--- src/rtl/sram_cfg_loader.sv ---
// sram_cfg_loader: serial configuration loader for one fabric config SRAM.
// Packs a bit-serial valid/ready stream (LSB first) into DATA_WIDTH-bit words
// and writes addresses 0..2**ADDR_WIDTH-1 in ascending order, once each.
// Optional readback check is enabled by defining CFG_READBACK_EN; it sweeps
// the read port after the last write and compares XOR-folded parities.
//
// state  | meaning
// IDLE   | waiting for start after reset
// SHIFT  | accepting stream bits into the word being assembled
// WRITE  | one-cycle SRAM write of the assembled word
// VERIFY | readback sweep of every address (CFG_READBACK_EN only)
// DONE   | load finished, done held until next start or rst
module sram_cfg_loader #(
  parameter int ADDR_WIDTH = 4,
  parameter int DATA_WIDTH = 1
) (
  input  logic                  clk,
  input  logic                  rst,
  input  logic                  start,
  input  logic                  cfg_valid,
  input  logic                  cfg_data,
  output logic                  cfg_ready,
  output logic                  sram_we,
  output logic [ADDR_WIDTH-1:0] sram_waddr,
  output logic [DATA_WIDTH-1:0] sram_wdata,
  output logic [ADDR_WIDTH-1:0] sram_raddr,
  input  logic [DATA_WIDTH-1:0] sram_rdata,
  output logic                  busy,
  output logic                  done,
  output logic                  error
);

  localparam int BIT_W = (DATA_WIDTH > 1) ? $clog2(DATA_WIDTH) : 1;
  localparam logic [BIT_W-1:0] BIT_LAST = BIT_W'(DATA_WIDTH - 1);
  localparam logic [ADDR_WIDTH-1:0] ADDR_LAST = '1;

`ifdef CFG_READBACK_EN
  typedef enum logic [2:0] {
    S_IDLE   = 3'd0,
    S_SHIFT  = 3'd1,
    S_WRITE  = 3'd2,
    S_DONE   = 3'd3,
    S_VERIFY = 3'd4
  } state_t;
`else
  typedef enum logic [1:0] {
    S_IDLE  = 2'd0,
    S_SHIFT = 2'd1,
    S_WRITE = 2'd2,
    S_DONE  = 2'd3
  } state_t;
`endif

  state_t state, state_d;

  logic [ADDR_WIDTH-1:0] addr;
  logic [BIT_W-1:0]      bitcnt;
  logic [DATA_WIDTH-1:0] shreg;
  logic [DATA_WIDTH-1:0] bit_sel;
  logic                  load_start;
  logic                  bit_take;

  // a new load is only honoured from IDLE or DONE
  assign load_start = start && ((state == S_IDLE) || (state == S_DONE));
  // cfg_ready is exactly "in SHIFT", so acceptance only needs cfg_valid there
  assign bit_take   = cfg_valid && (state == S_SHIFT);
  assign bit_sel    = DATA_WIDTH'(1) << bitcnt;

  // state register
  always_ff @(posedge clk) begin
    if (rst) state <= S_IDLE;
    else     state <= state_d;
  end

  // next-state and state-decoded outputs
  always_comb begin
    state_d   = state;
    cfg_ready = 1'b0;
    busy      = 1'b0;
    sram_we   = 1'b0;
    done      = 1'b0;
    case (state)
      S_IDLE: begin
        if (start) state_d = S_SHIFT;
      end
      S_SHIFT: begin
        cfg_ready = 1'b1;
        busy      = 1'b1;
        if (cfg_valid && (bitcnt == BIT_LAST)) state_d = S_WRITE;
      end
      S_WRITE: begin
        busy    = 1'b1;
        sram_we = 1'b1;
        if (addr == ADDR_LAST) begin
`ifdef CFG_READBACK_EN
          state_d = S_VERIFY;
`else
          state_d = S_DONE;
`endif
        end else begin
          state_d = S_SHIFT;
        end
      end
`ifdef CFG_READBACK_EN
      S_VERIFY: begin
        busy = 1'b1;
        if (sram_raddr == ADDR_LAST) state_d = S_DONE;
      end
`endif
      S_DONE: begin
        done = 1'b1;
        if (start) state_d = S_SHIFT;
      end
      default: state_d = S_IDLE;
    endcase
  end

  // word assembly, bit counter and write address
  always_ff @(posedge clk) begin
    if (rst) begin
      addr   <= '0;
      bitcnt <= '0;
      shreg  <= '0;
    end else if (load_start) begin
      addr   <= '0;
      bitcnt <= '0;
      shreg  <= '0;
    end else if (bit_take) begin
      shreg  <= cfg_data ? (shreg | bit_sel) : (shreg & ~bit_sel);
      bitcnt <= (bitcnt == BIT_LAST) ? '0 : bitcnt + 1'b1;
    end else if ((state == S_WRITE) && (addr != ADDR_LAST)) begin
      addr <= addr + 1'b1;
    end
  end

  assign sram_waddr = addr;
  assign sram_wdata = shreg;

`ifdef CFG_READBACK_EN
  logic [DATA_WIDTH-1:0] wpar;
  logic [DATA_WIDTH-1:0] rpar;
  logic [ADDR_WIDTH-1:0] rcnt;
  logic                  err_q;

  // parity of everything written and everything read back
  always_ff @(posedge clk) begin
    if (rst) begin
      wpar  <= '0;
      rpar  <= '0;
      rcnt  <= '0;
      err_q <= 1'b0;
    end else if (load_start) begin
      wpar  <= '0;
      rpar  <= '0;
      rcnt  <= '0;
      err_q <= 1'b0;
    end else if (state == S_WRITE) begin
      wpar <= wpar ^ shreg;
    end else if (state == S_VERIFY) begin
      rpar <= rpar ^ sram_rdata;
      // the final read folds in combinationally so the verdict lands on entry to DONE
      if (rcnt == ADDR_LAST) err_q <= ((rpar ^ sram_rdata) != wpar);
      else                   rcnt  <= rcnt + 1'b1;
    end
  end

  assign sram_raddr = rcnt;
  assign error      = err_q;
`else
  logic rdata_unused;

  assign rdata_unused = ^sram_rdata;
  assign sram_raddr   = '0;
  assign error        = 1'b0;
`endif

endmodule

--- config.mk ---
export PLATFORM = asap7
export DESIGN_NAME = sram_cfg_loader
export DESIGN_NICKNAME = d
export VERILOG_FILES = /design/src/rtl/sram_cfg_loader.sv
export SDC_FILE = /design/constraint.sdc
export NUM_CORES = 1
export LEC_CHECK = 0
export BUFFER_PORTS_ARGS = -buffer_cell BUFx4_ASAP7_75t_R
export CAP_MARGIN = 10
export CORE_AREA = 1 1 5.1 5.3
export CORNER = TC
export DETAILED_ROUTE_END_ITERATION = 8
export DIE_AREA = 0 0 6.1 6.3
export PLACE_DENSITY = 0.69
export SETUP_SLACK_MARGIN = 2.0
export SLEW_MARGIN = 15
export SYNTH_ARGS = -nofsm -noshare
export SYNTH_HDL_FRONTEND = slang
export SYNTH_SLANG_ARGS = --single-unit
export TNS_END_PERCENT = 50
--- constraint.sdc ---
# times in ps, capacitances in fF
create_clock -name clk -period 525 [get_ports clk]
set_clock_uncertainty 5 [all_clocks]
set_input_delay 105 -clock clk [delete_from_list [all_inputs] [get_ports clk]]
set_output_delay 105 -clock clk [all_outputs]
set_load 2 [all_outputs]
--- asap7_excerpts/config.mk ---
# From asap7/config.mk (excerpt)
# The design's config.mk overrides what is set with ?=.
export DONT_USE_CELLS          = *x1p*_ASAP7* *xp*_ASAP7*
export DONT_USE_CELLS          += SDF* ICG*
export IO_PLACER_H             ?= M4
export IO_PLACER_V             ?= M5
export MIN_ROUTING_LAYER       ?= M2
export MIN_CLK_ROUTING_LAYER   ?= M4
export MAX_ROUTING_LAYER       ?= M7
--- asap7_excerpts/tech.lef ---
# From asap7/lef/asap7_tech_1x_201209.lef (excerpt)
LAYER M1
  TYPE ROUTING ;
  DIRECTION VERTICAL ;
  PITCH 0.036 ;
  WIDTH 0.018 ;
END M1
LAYER M2
  TYPE ROUTING ;
  DIRECTION HORIZONTAL ;
  WIDTH 0.018 ;
  PITCH 0.045 0.036 ;
END M2
LAYER M3
  TYPE ROUTING ;
  DIRECTION VERTICAL ;
  PITCH 0.036 ;
  WIDTH 0.018 ;
END M3
LAYER M4
  TYPE ROUTING ;
  DIRECTION HORIZONTAL ;
  PITCH 0.048 ;
  WIDTH 0.024 ;
END M4
LAYER M5
  TYPE ROUTING ;
  DIRECTION VERTICAL ;
  PITCH 0.048 ;
  WIDTH 0.024 ;
END M5
LAYER M6
  TYPE ROUTING ;
  DIRECTION HORIZONTAL ;
  PITCH 0.064 ;
  WIDTH 0.032 ;
END M6
LAYER M7
  TYPE ROUTING ;
  DIRECTION VERTICAL ;
  PITCH 0.064 ;
  WIDTH 0.032 ;
  TYPE ROUTING ;
  DIRECTION VERTICAL ;
END M7
# From asap7/lef/asap7sc7p5t_28_R_1x_220121a.lef (excerpt)
SITE asap7sc7p5t
  CLASS CORE ;
  SIZE 0.054 BY 0.270 ;
END asap7sc7p5t
--- asap7_excerpts/setRC.tcl ---
# From asap7/setRC.tcl (excerpt)
# Resistance in kohm and capacitance in fF, per um of wire. Final timing uses extracted values instead.
set_layer_rc -layer M2 -resistance 4.62311E-02 -capacitance 1.84542E-01
set_layer_rc -layer M3 -resistance 3.63251E-02 -capacitance 1.53955E-01
set_layer_rc -layer M4 -resistance 2.03083E-02 -capacitance 1.89434E-01
set_layer_rc -layer M5 -resistance 1.93005E-02 -capacitance 1.71593E-01
set_layer_rc -layer M6 -resistance 1.18619E-02 -capacitance 1.76146E-01
set_layer_rc -layer M7 -resistance 1.25311E-02 -capacitance 1.47030E-01
set_wire_rc -signal -resistance 3.23151E-02 -capacitance 1.73323E-01
set_wire_rc -clock -resistance 5.13971E-02 -capacitance 1.44549E-01
--- asap7_excerpts/cells.lib ---
/* An excerpt, not the whole library; the values are those that the flow read. Cells: for some kinds
   of gate, the type with the most instances after synthesis (run 1). It also covers part of the
   worst setup path after layout (run 1). Delay tables are given for some arcs of that path, cut to
   the rows and columns near its slews and loads. Of an arc's conditions, only those that set its
   delay on the path are kept. All files have the units and conditions of the first. Other cells,
   attributes and tables are omitted. */
/* asap7/lib/NLDM/asap7sc7p5t_INVBUF_RVT_TT_nldm_220122.lib.gz */
library (asap7sc7p5t_INVBUF_RVT_TT_nldm_211120) {
  delay_model : table_lookup;
  capacitive_load_unit (1,ff);
  leakage_power_unit : "1pW";
  time_unit : "1ps";
  voltage_unit : "1V";
  input_threshold_pct_fall : 50;
  input_threshold_pct_rise : 50;
  nom_temperature : 25;
  nom_voltage : 0.7;
  output_threshold_pct_fall : 50;
  output_threshold_pct_rise : 50;
  slew_lower_threshold_pct_fall : 10;
  slew_lower_threshold_pct_rise : 10;
  slew_upper_threshold_pct_fall : 90;
  slew_upper_threshold_pct_rise : 90;
  operating_conditions (PVT_0P7V_25C) {
    process : 1;
    temperature : 25;
    voltage : 0.7;
  }
  lu_table_template (delay_template_7x7_x1) {
    variable_1 : input_net_transition;
    variable_2 : total_output_net_capacitance;
  }
  cell (BUFx2_ASAP7_75t_R) {
    area : 0.0729;
    leakage_power () {
      value : 136.426;
    }
    pin (Y) {
      direction : output;
      function : "A";
      max_capacitance : 92.16;
    }
    pin (A) {
      direction : input;
      capacitance : 0.534279;
    }
  }
  cell (BUFx4_ASAP7_75t_R) {
    area : 0.10206;
    pin (Y) {
      direction : output;
      function : "A";
      max_capacitance : 184.32;
      timing () {
        related_pin : "A";
        timing_sense : positive_unate;
        timing_type : combinational;
        cell_fall (delay_template_7x7_x1) {
          index_1 ("10, 20, 40");
          index_2 ("2.88, 5.76, 11.52");
          values ( \
            "27.8941, 31.5193, 37.4587", \
            "31.4725, 35.1102, 41.0524", \
            "38.9116, 42.5448, 48.4766" \
          );
        }
      }
    }
    pin (A) {
      direction : input;
      capacitance : 0.538751;
    }
  }
  cell (INVx1_ASAP7_75t_R) {
    area : 0.04374;
    leakage_power () {
      value : 51.1588;
    }
    pin (Y) {
      direction : output;
      function : "!A";
      max_capacitance : 46.08;
      timing () {
        related_pin : "A";
        timing_sense : negative_unate;
        timing_type : combinational;
        cell_fall (delay_template_7x7_x1) {
          index_1 ("20, 40");
          index_2 ("0.72, 1.44, 2.88");
          values ( \
            "10.1061, 13.3743, 18.4017", \
            "13.269, 17.8226, 24.5832" \
          );
        }
      }
    }
    pin (A) {
      direction : input;
      capacitance : 0.619928;
    }
  }
}
/* asap7/lib/NLDM/asap7sc7p5t_SEQ_RVT_TT_nldm_220123.lib */
library (asap7sc7p5t_SEQ_RVT_TT_nldm_220123) {
  lu_table_template (delay_template_7x7) {
    variable_1 : input_net_transition;
    variable_2 : total_output_net_capacitance;
  }
  cell (DFFHQNx1_ASAP7_75t_R) {
    area : 0.2916;
    leakage_power () {
      value : 229.737;
    }
    pin (QN) {
      direction : output;
      function : "IQN";
      max_capacitance : 46.08;
      timing () {
        related_pin : "CLK";
        timing_sense : non_unate;
        timing_type : rising_edge;
        cell_rise (delay_template_7x7) {
          index_1 ("10, 20");
          index_2 ("2.88, 5.76, 11.52");
          values ( \
            "61.4278, 74.7336, 98.3684", \
            "64.6866, 77.9935, 101.628" \
          );
        }
      }
    }
    pin (CLK) {
      direction : input;
      capacitance : 0.474736;
    }
    pin (D) {
      direction : input;
      capacitance : 0.558822;
    }
    ff (IQN,IQNN) {
      clocked_on : "CLK";
      next_state : "!D";
    }
  }
}
/* asap7/lib/NLDM/asap7sc7p5t_SIMPLE_RVT_TT_nldm_211120.lib.gz */
library (asap7sc7p5t_SIMPLE_RVT_TT_nldm_211120) {
  lu_table_template (delay_template_7x7_x1) {
    variable_1 : input_net_transition;
    variable_2 : total_output_net_capacitance;
  }
  cell (XNOR2x1_ASAP7_75t_R) {
    area : 0.17496;
    pin (Y) {
      direction : output;
      function : "(A * B) + (!A * !B)";
      max_capacitance : 46.08;
      timing () {
        related_pin : "A";
        timing_sense : positive_unate;
        timing_type : combinational;
        when : "B";
        cell_rise (delay_template_7x7_x1) {
          index_1 ("40, 80, 160, 320");
          index_2 ("1.44, 2.88");
          values ( \
            "30.9303, 34.5007", \
            "38.1069, 41.7571", \
            "47.9227, 51.7374", \
            "60.9703, 65.2918" \
          );
        }
      }
    }
    pin (A) {
      direction : input;
      capacitance : 1.51956;
    }
    pin (B) {
      direction : input;
      capacitance : 1.51635;
    }
  }
}
# --- Use of the excerpt's cells after synthesis (run 1) ---
synth_cells_by_type:
  columns: ["lib_cell", "count", "total_area_um2"]
  rows:
  - ["DFFHQNx1", 7, 2.041]
  - ["INVx1", 7, 0.306]
  - ["BUFx2", 5, 0.364]
  - ["XNOR2x1", 1, 0.175]
  - ["types not in the excerpt (17)", 35, 3.499]
  - ["all cells", 55, 6.386]

# --- Worst setup path after layout (run 1), arc by arc ---
# Extracted parasitics: loads include the wires, and delays are computed at the effective capacitance, not at the whole load.
layout_path_start:
  path_kind: "reg2out"
  launch_clk_at_ps: 37.2
layout_path_arcs:
  columns: ["lib_cell", "pins", "edge_in_out", "wire_delay_in_ps", "input_transition_ps", "fanout", "load_fF", "cell_delay_ps"]
  rows:
  - ["DFFHQNx1", "CLK -> QN", "rise -> rise", 0.0, 15.0, 10, 10.61, 95.7]
  - ["XNOR2x1", "A -> Y", "rise -> rise", 1.1, 106.3, 2, 1.75, 42.1]
  - ["INVx1", "A -> Y", "rise -> fall", 0.1, 39.5, 1, 0.61, 12.5]
  - ["BUFx4", "A -> Y", "fall -> fall", 0.0, 13.2, 1, 2.19, 28.1]
layout_path_end:
  arrival_ps: 217.0
  required_time_ps: 415.0
  setup_slack_ps: 198.0

==> results of run 1 <==
[cell usage in the layout (no fill, tap or decap), types with 2 or more instances in the layout]
cell and n:
BUFx4 13, INVx1 7, DFFHQNx1 7, TIELOx1 5, AND2x2 4, NOR2x1 4
OA211x2 4, OA21x2 4, BUFx2 4, AND3x1 3, INVx3 2, OR4x1 2
AND4x1 2, OR5x1 2
[layout make-up]
cell class                 count  area (µm²)  share of cell area, %
tap                           30       0.875                   10.4
clock buffer                   4       0.292                   3.46
multi-input combinational     30        3.11                   36.9
sequential                     7        2.04                   24.2
timing repair buffer          13        1.33                   15.7
tie                            5       0.219                   2.60
inverter                      10       0.569                   6.75
[cells in the mapped netlist (2+ instances only)]
cell type	count
DFFHQNx1	7
INVx1	7
BUFx2	5
OA21x2	4
AND4x1	2
OA211x2	4
AND3x1	3
OR4x1	2
NOR2x1	4
OR5x1	2
INVx3	2
AND2x2	4
[worst paths after layout]
check / startpoint / end / slack [ps] / depth (start not counted)
worst max-delay path: state[0]$_SDFFE_PP0P_ / busy / 198 / 3
worst min-delay path: sram_wdata$_SDFFE_PP0P_ / sram_wdata$_SDFFE_PP0P_ / 73 / 2
worst max register to register: state[0]$_SDFFE_PP0P_ / sram_waddr[1]$_SDFFE_PP0P_ / 311 / 3
worst min register to register: sram_wdata$_SDFFE_PP0P_ / sram_wdata$_SDFFE_PP0P_ / 73 / 2
[metal layers]
layer / vias up / track usage, %
M7: - / 0
M6: 0 / 0
M5: 0 / 3.81
M4: 11 / 2.64
M3: 26 / 6.92
M2: 224 / 7.32
M1: 200 / -
[flip-flops by register name, summed over array words and instances (netlist names)]
signal and flops:
state 2, sram_wdata 1, sram_waddr 4
[worst reg2reg max path, stage by stage (launching register included)]
cell and delay (ps):
DFFHQNx1 96, XNOR2x1 43, AOI21x1 22, OA211x2 43
[logic make-up after synthesis]
family	synth area share (%)
xor+xnor	2.74
flops	32.0
other cells	0.685
buf+inv	18.7
simple gates	29.0
compound gates	16.9
[metrics by stage]
step | hold WS (ps) | cell area [µm²] | total power, µW | util (%)
floorplan | 77.4 | 6.56 | 23.4 | -
global placement | 71.5 | 8.14 | 24.8 | 49.6
detailed placement | 70.5 | 8.14 | 24.8 | 49.6
CTS | 72.3 | 8.43 | 38.2 | 51.4
global route | 74.1 | 8.43 | 39.5 | 51.4
finish | 73.0 | 8.43 | 37.9 | 51.4
[power breakdown]
group | leakage [µW] | switching (µW) | internal (µW) | total [µW]
sequential | 0.00154 | 1.21 | 16.4 | 17.6
clock | 0.000273 | 5.92 | 7.66 | 13.6
combinational | 0.00588 | 3.02 | 3.60 | 6.63
==> qor.yml, run 1 <==
run_status:
  status: "finished clean"
worst_setup_path:
  crit_buf_inv: 2
  cp_max_fo: 10
  cp_slowest_cell: "DFFHQNx1"
  critPathArrivalTime_ps: 217
  cp_top_family: "flip-flops"
  crit_path_max_incr_delay_ps: 96
  path_cells: "XNOR2x1 -> INVx1 -> BUFx4"
  endpoint_kind: "output pin"
  cp.required_ps: 415
  cp-start-kind: "flop"
  critPathKind: "reg2out"
placement:
  globalplace.congestion: 0.468
  portBuffers: 13
  detailed_place_hpwl_um: 85.6
  pre_cts_slack_ps: 241
  placed_cells: 95
final_layout:
  syn2layout_area_growth_pct: 32.0
  nets: 76
  nFillCells: 98
  num_antenna_cells: 0
  fin_cells: 99
  drive_gt1_share_pct: 47.8
clock_network:
  cts_tree: "built"
  cts_buffers: 3
  cts_setup_buffers: 0
  postCtsHoldBufs: 0
  post_cts_resized: 0
  clock_sinks: 7
  htree_levels: 1
  clk-insertion-delay-late_ps: 37
  clk_path_buf_depth: 2
  cts_root_buffer: "BUFx2"
  clkTransAtPathRegs_ps: 15
timing:
  min_period_ps: 327
  slew_headroom_pct: 66.8
  fin_crit_sh_pct: 62.3
  hold_viol_final: 0
  worstMarginPinSlew_ps: 106
  fin_ws_ps: 198
  rsz0062_at_grt: "no"
  max_freq_ghz: 3.06
  setup_viol: 0
  slew_viol_final: 0
  timing.setup.tns_ps: 0
logic_synthesis:
  synth_area_leaders: "DFFHQNx1 32%, OA211x2 7.3%, OA21x2 6.4%"
  synth-seq-cells: 7
  async_flop_share_pct: 0
  yosys_warnings: 1
  syn_area_per_cell_um2: 0.116
  synthFlopType: "DFFHQNx1"
  synth_top_area_share_pct: 32.0
  yosys.cell_types.count: 21
  synth_cells: 55
  synth_area_um2: 6.39
  seq_area_frac_synth_pct: 32.0
  synth_largest_area_cell: "DFFHQNx1"
routing:
  wl_m4_um: 13
  vias_per_cell: 4.66
  avgRoutedWirePerCell_um: 1.11
  drtIter0Drc: 6
  drt-total-wl_um: 110
  first_pass_iters: 2
  ant_nets: 0
  wl_m3_um: 47
  routed.top_layer: "M5"
  wl_m2_um: 41
  remaining_drc_errors: 0
  via_count: 461
floorplanning:
  die_area_um2: 38.4
  rows: 15
  initial_core_util_pct: 38.9
  coreArea_um2: 16.4
  die_h_um: 6.30
  fp.dieW_um: 6.10
  io_pins: 20
grt:
  grt_pass1_wl_um: 189
  grt_pass1_vias: 473
  grt_use_total_pct: 4.12
  grt-ovfl-total: 0
  grt_max_degree: 11
job:
  max-cap-violations: 0
pwr:
  ir_drop_mv: 0.929
  leakagePower_uw: 0.00770
  power_density_mw_per_mm2: 4490
hold_path:
  hold_class: "reg2reg"
No activity file was read; power rests on OpenSTA's default activity.
==> run 2, diff against run 1 <==
- PLACE_DENSITY: 0.69 -> 0.71
- clock period: 525 -> 280 ps (I/O delays scaled with it)
==> run 2 against run 1 <==
Setup slack got worse by 190 ps; sequential power increased by 89%; core utilization increased by 0.089 points.
==> qor.yml, run 2 (synthesized netlist as in run 1, its figures left out) <==
placement:
  placed_cells: 95
  detailed_place_hpwl_um: 88
  globalplace.congestion: 0.464
  portBuffers: 13
floorplanning:
  die_area_um2: 38.4
  die_h_um: 6.30
  coreArea_um2: 16.4
  rows: 15
  initial_core_util_pct: 38.9
  io_pins: 20
  fp.dieW_um: 6.10
pwr:
  ir_drop_mv: 1.74
  power_density_mw_per_mm2: 8450
  leakagePower_uw: 0.00775
worst_setup_path:
  cp_top_family: "flip-flops"
  cp_max_fo: 10
  cp_slowest_cell: "DFFHQNx1"
  reg2reg_slack_ps: 75
  endpoint_kind: "output pin"
  cp.required_ps: 219
  worst_r2r_path_depth: 3
  critPathKind: "reg2out"
  crit_buf_inv: 2
  cp-start-kind: "flop"
  timing.rr.start: "state[1]$_SDFFE_PP0P_"
  critPathArrivalTime_ps: 209
  timing.rr.end: "sram_waddr[0]$_SDFFE_PP0P_"
  crit_path_max_incr_delay_ps: 91
  path_cells: "INVx3 -> AND2x2 -> BUFx4"
clock_network:
  clock_sinks: 7
  clk-insertion-delay-late_ps: 37
  clk_path_buf_depth: 2
  cts_buffers: 3
  htree_levels: 1
  cts_root_buffer: "BUFx2"
  cts_tree: "built"
  clkTransAtPathRegs_ps: 16
routing:
  avgRoutedWirePerCell_um: 1.10
  wl_m4_um: 15
  drtIter0Drc: 0
  first_pass_iters: 1
  ant_nets: 0
  remaining_drc_errors: 0
  wl_m2_um: 39
  wl_m3_um: 46
  via_count: 482
  routed.top_layer: "M5"
  vias_per_cell: 4.87
  drt-total-wl_um: 109
timing:
  timing.setup.tns_ps: 0
  hold_viol_final: 0
  slew_headroom_pct: 70.1
  setup_viol: 0
  fin_crit_sh_pct: 96.4
  min_period_ps: 270
  max_freq_ghz: 3.71
  slew_viol_final: 0
  worstMarginPinSlew_ps: 95.7
  rsz0062_at_grt: "no"
grt:
  grt-ovfl-total: 0
  grt_use_total_pct: 4.01
  grt_pass1_wl_um: 186
  grt_max_degree: 11
  grt_pass1_vias: 475
hold_path:
  min-delay-start: "rst"
  hold_class: "in2reg"
  min_to: "state[0]$_SDFFE_PP0P_"
  hold_depth: 3
final_layout:
  num_antenna_cells: 0
  nets: 76
  fin_cells: 99
  final_cell_mix: "13 x BUFx4, 7 x INVx1, 6 x DFFHQNx1, 5 x TIELOx1"
  syn2layout_area_growth_pct: 32.2
  drive_gt1_share_pct: 49.3
  largest_reg_flops: 4
  final_common_cell: "BUFx4"
job:
  max-cap-violations: 0
run_status:
  status: "finished clean"
[run 2: cell count changes in the layout (fill, tap and decap cells not counted)]
| cell | change |
|---|---|
| DFFHQNx2 | +1 |
| DFFHQNx1 | -1 |
[run 2: how the worst max path moves through the flow]
| stage | cells past startpoint | end | slack [ps] | start |
|---|---|---|---|---|
| 5_1_grt | 3 | sram_we | 2 | state[1]$_SDFFE_PP0P_ |
| 3_5_place_dp | 3 | busy | 44 | state[0]$_SDFFE_PP0P_ |
| 6_report | 3 | sram_we | 10 | state[1]$_SDFFE_PP0P_ |
| 2_1_floorplan | 3 | sram_waddr[2]$_SDFFE_PP0P_ | 97 | sram_waddr[1]$_SDFFE_PP0P_ |
| 3_3_place_gp | 3 | busy | 43 | state[0]$_SDFFE_PP0P_ |
| 4_1_cts | 3 | sram_we | 9 | state[1]$_SDFFE_PP0P_ |
[run 2: repair_timing]
item | 4_1_cts | 5_1_grt
setup endpoints to repair | 1 | 0
setup buffers | 0 | 0
gates resized for setup | 1 | 0
hold buffers | 0 | 0
[run 2: report_power, final]
group	switching, µW	leakage, µW	internal [µW]
registers	2.25	0.00160	30.9
clock network	11.3	0.000273	14.4
logic	5.79	0.00588	6.69
total	19.3	0.00775	52.0
[run 2: worst min-delay path, delay by kind of cell]
kind / cells / cell delay [ps]
buffers and inverters: 2 / 29
AOI/OAI and AO/OA: 1 / 16
[run 2: through the flow]
| stage | util, % | instance area, µm² | worst slack (ps) | hold WS (ps) | power [µW] |
|---|---|---|---|---|---|
| 2_1_floorplan | - | 6.56 | 96.7 | 61.5 | 43.9 |
| 3_3_place_gp | 49.6 | 8.14 | 43.2 | 71.4 | 46.5 |
| 3_5_place_dp | 49.6 | 8.14 | 44.3 | 71.3 | 46.5 |
| 4_1_cts | 51.5 | 8.44 | 9.11 | 41.5 | 71.6 |
| 5_1_grt | 51.5 | 8.44 | 2.24 | 41.2 | 73.6 |
| 6_report | 51.5 | 8.44 | 10.1 | 41.8 | 71.3 |
[run 2: layout make-up]
type / count / area, µm²
Tie cell: 5 / 0.219
Clock buffer: 4 / 0.292
Fill cell: 97 / 7.96
Multi-Input combinational cell: 30 / 3.11
Inverter: 10 / 0.569
Timing Repair Buffer: 13 / 1.33
Tap cell: 30 / 0.875
Sequential cell: 7 / 2.06
[run 2: layer usage]
metal | up-vias | GRT usage (%)
M1 | 200 | -
M2 | 240 | 6.93
M3 | 31 | 6.59
M4 | 11 | 2.64
M5 | 0 | 4.03
M6 | 0 | 0
M7 | - | 0
==> run 3, diff against run 2 <==
- REMOVE_ABC_BUFFERS: default -> 1
==> run 3 against run 2 <==
Total power up 0.26%; register-to-register slack improved by 8 ps; sequential cell count is the same; clock-buffer cell count did not move; worst hold slack better by 1.4 ps; sequential share of layout area is 0.13 points higher; critical path type unchanged.
==> qor.yml, run 3 (synthesized netlist as in run 1, its figures left out) <==
worst_setup_path:
  cp-start-kind: "flop"
  cp.required_ps: 219
  cp_slowest_cell: "DFFHQNx2"
  path_cells: "XNOR2x1 -> INVx1 -> BUFx4"
  endpoint_kind: "output pin"
  cp_max_fo: 10
  critPathArrivalTime_ps: 198
  crit_path_max_incr_delay_ps: 85
  critPathKind: "reg2out"
routing:
  remaining_drc_errors: 0
  drtIter0Drc: 10
  vias_per_cell: 4.93
  wl_m3_um: 53
  wl_m2_um: 41
  via_count: 488
  first_pass_iters: 2
  wl_m4_um: 17
  ant_nets: 0
  drt-total-wl_um: 117
  avgRoutedWirePerCell_um: 1.18
floorplanning:
  die_h_um: 6.30
  die_area_um2: 38.4
  coreArea_um2: 16.4
  fp.dieW_um: 6.10
  rows: 15
  initial_core_util_pct: 38.9
  io_pins: 20
final_layout:
  num_antenna_cells: 0
  largest_reg_flops: 4
  nFillCells: 93
  syn2layout_area_growth_pct: 32.4
  final_common_cell: "BUFx4"
  seqCellArea_um2: 2.07
  nets: 76
  drive_gt1_share_pct: 50.7
  fin_cells: 99
  multiInputGateArea_um2: 3.11
  final_util_pct: 51.6
  final_cell_mix: "13 x BUFx4, 7 x INVx1, 5 x TIELOx1, 5 x DFFHQNx1"
pwr:
  ir_drop_mv: 2.01
  clkPwrFrac_pct: 36.0
  p_comb_share_pct: 17.5
  p_int_uw: 52.0
  power_density_mw_per_mm2: 8450
  p_sw_share_pct: 27.2
  leakagePower_uw: 0.00780
  p_switching_uw: 19.5
  p_seq_share_pct: 46.5
clock_network:
  clock_sinks: 7
  clkTransAtPathRegs_ps: 15
  cts_setup_buffers: 0
  cts_buffers: 3
  clk-insertion-delay-late_ps: 38
  cts_root_buffer: "BUFx2"
  clk_path_buf_depth: 2
  htree_levels: 1
  cts_tree: "built"
  postCtsHoldBufs: 0
grt:
  grt_pass1_wl_um: 188
  grt-ovfl-total: 0
  grt_use_total_pct: 4.10
  grt_pass1_vias: 441
  grt_max_degree: 11
placement:
  placed_cells: 95
  detailed_place_hpwl_um: 92.5
  globalplace.congestion: 0.508
  portBuffers: 13
timing:
  setup_viol: 0
  min_period_ps: 259
  max_freq_ghz: 3.86
  slew_headroom_pct: 79.4
  hold_viol_final: 0
  timing.setup.tns_ps: 0
  worstMarginPinSlew_ps: 65.9
  rsz0062_at_grt: "no"
  fin_crit_sh_pct: 92.5
  slew_viol_final: 0
run_status:
  status: "finished clean"
job:
  max-cap-violations: 0
hold_path:
  hold_class: "in2reg"
## run 3: changes by cell type in the layout (fill, tap and decap cells not counted)
cell,delta
DFFHQNx2,+1
DFFHQNx1,-1
## run 3: path summary, 6_finish.rpt
check	end	slack, ps	start	cells after the start
worst max-delay path	busy	21	state[0]$_SDFFE_PP0P_	3
worst min register to register	sram_wdata$_SDFFE_PP0P_	72	sram_wdata$_SDFFE_PP0P_	2
worst max register to register	sram_waddr[0]$_SDFFE_PP0P_	82	state[0]$_SDFFE_PP0P_	3
worst min-delay path	state[0]$_SDFFE_PP0P_	43	rst	3
## run 3: cell type report
class                   instances  area share (%)
inverters                      10            6.72
multi-input cells              30            36.7
tie cells                       5            2.59
well taps                      30            10.3
clock buffers                   4            3.45
repair buffers                 13            15.7
flip-flops and latches          7            24.5
## run 3: timing repair
item | CTS | global route
pin swaps | 0 | 0
resized for setup | 1 | 1
endpoints found under the setup margin | 1 | 1
endpoints found under the hold margin | 0 | 0
## run 3: worst max-delay path: cells and delay by family, from the launching register on
kind / cells / cell delay (ps)
DFF: 1 / 85
xor gates and xnor gates: 1 / 36
buffers and inverters: 2 / 39
## run 3: metrics by stage
step / worst slack [ps] / hold WS, ps / total power [µW] / instance area, µm²
final: 21.0 / 43.2 / 71.5 / 8.46
after global routing: 14.4 / 41.4 / 73.5 / 8.46
after CTS: 8.99 / 42.7 / 71.7 / 8.44
after floorplan: 71.4 / 61.5 / 41.5 / 5.93
after global placement: 43.7 / 71.1 / 46.5 / 8.14
after detailed placement: 43.3 / 71.0 / 46.6 / 8.14
## run 3: routing by layer
layer,vias up,part of all wire (%),GRT usage [%]
M7,-,0,0
M6,0,0,0
M5,0,4.3,1.96
M4,10,15,4.59
M3,32,45,6.59
M2,247,35,7.62
M1,199,-,-
## run 3: power groups by stage
| stage | Sequential, µW | Clock [µW] | Combinational (µW) |
|---|---|---|---|
| after floorplan | 33.8 | 0 | 7.74 |
| after global placement | 34.0 | 0 | 12.5 |
| after detailed placement | 34.0 | 0 | 12.6 |
| after CTS | 33.2 | 26.0 | 12.5 |
| after global routing | 33.4 | 27.1 | 13.1 |
| final | 33.3 | 25.7 | 12.5 |
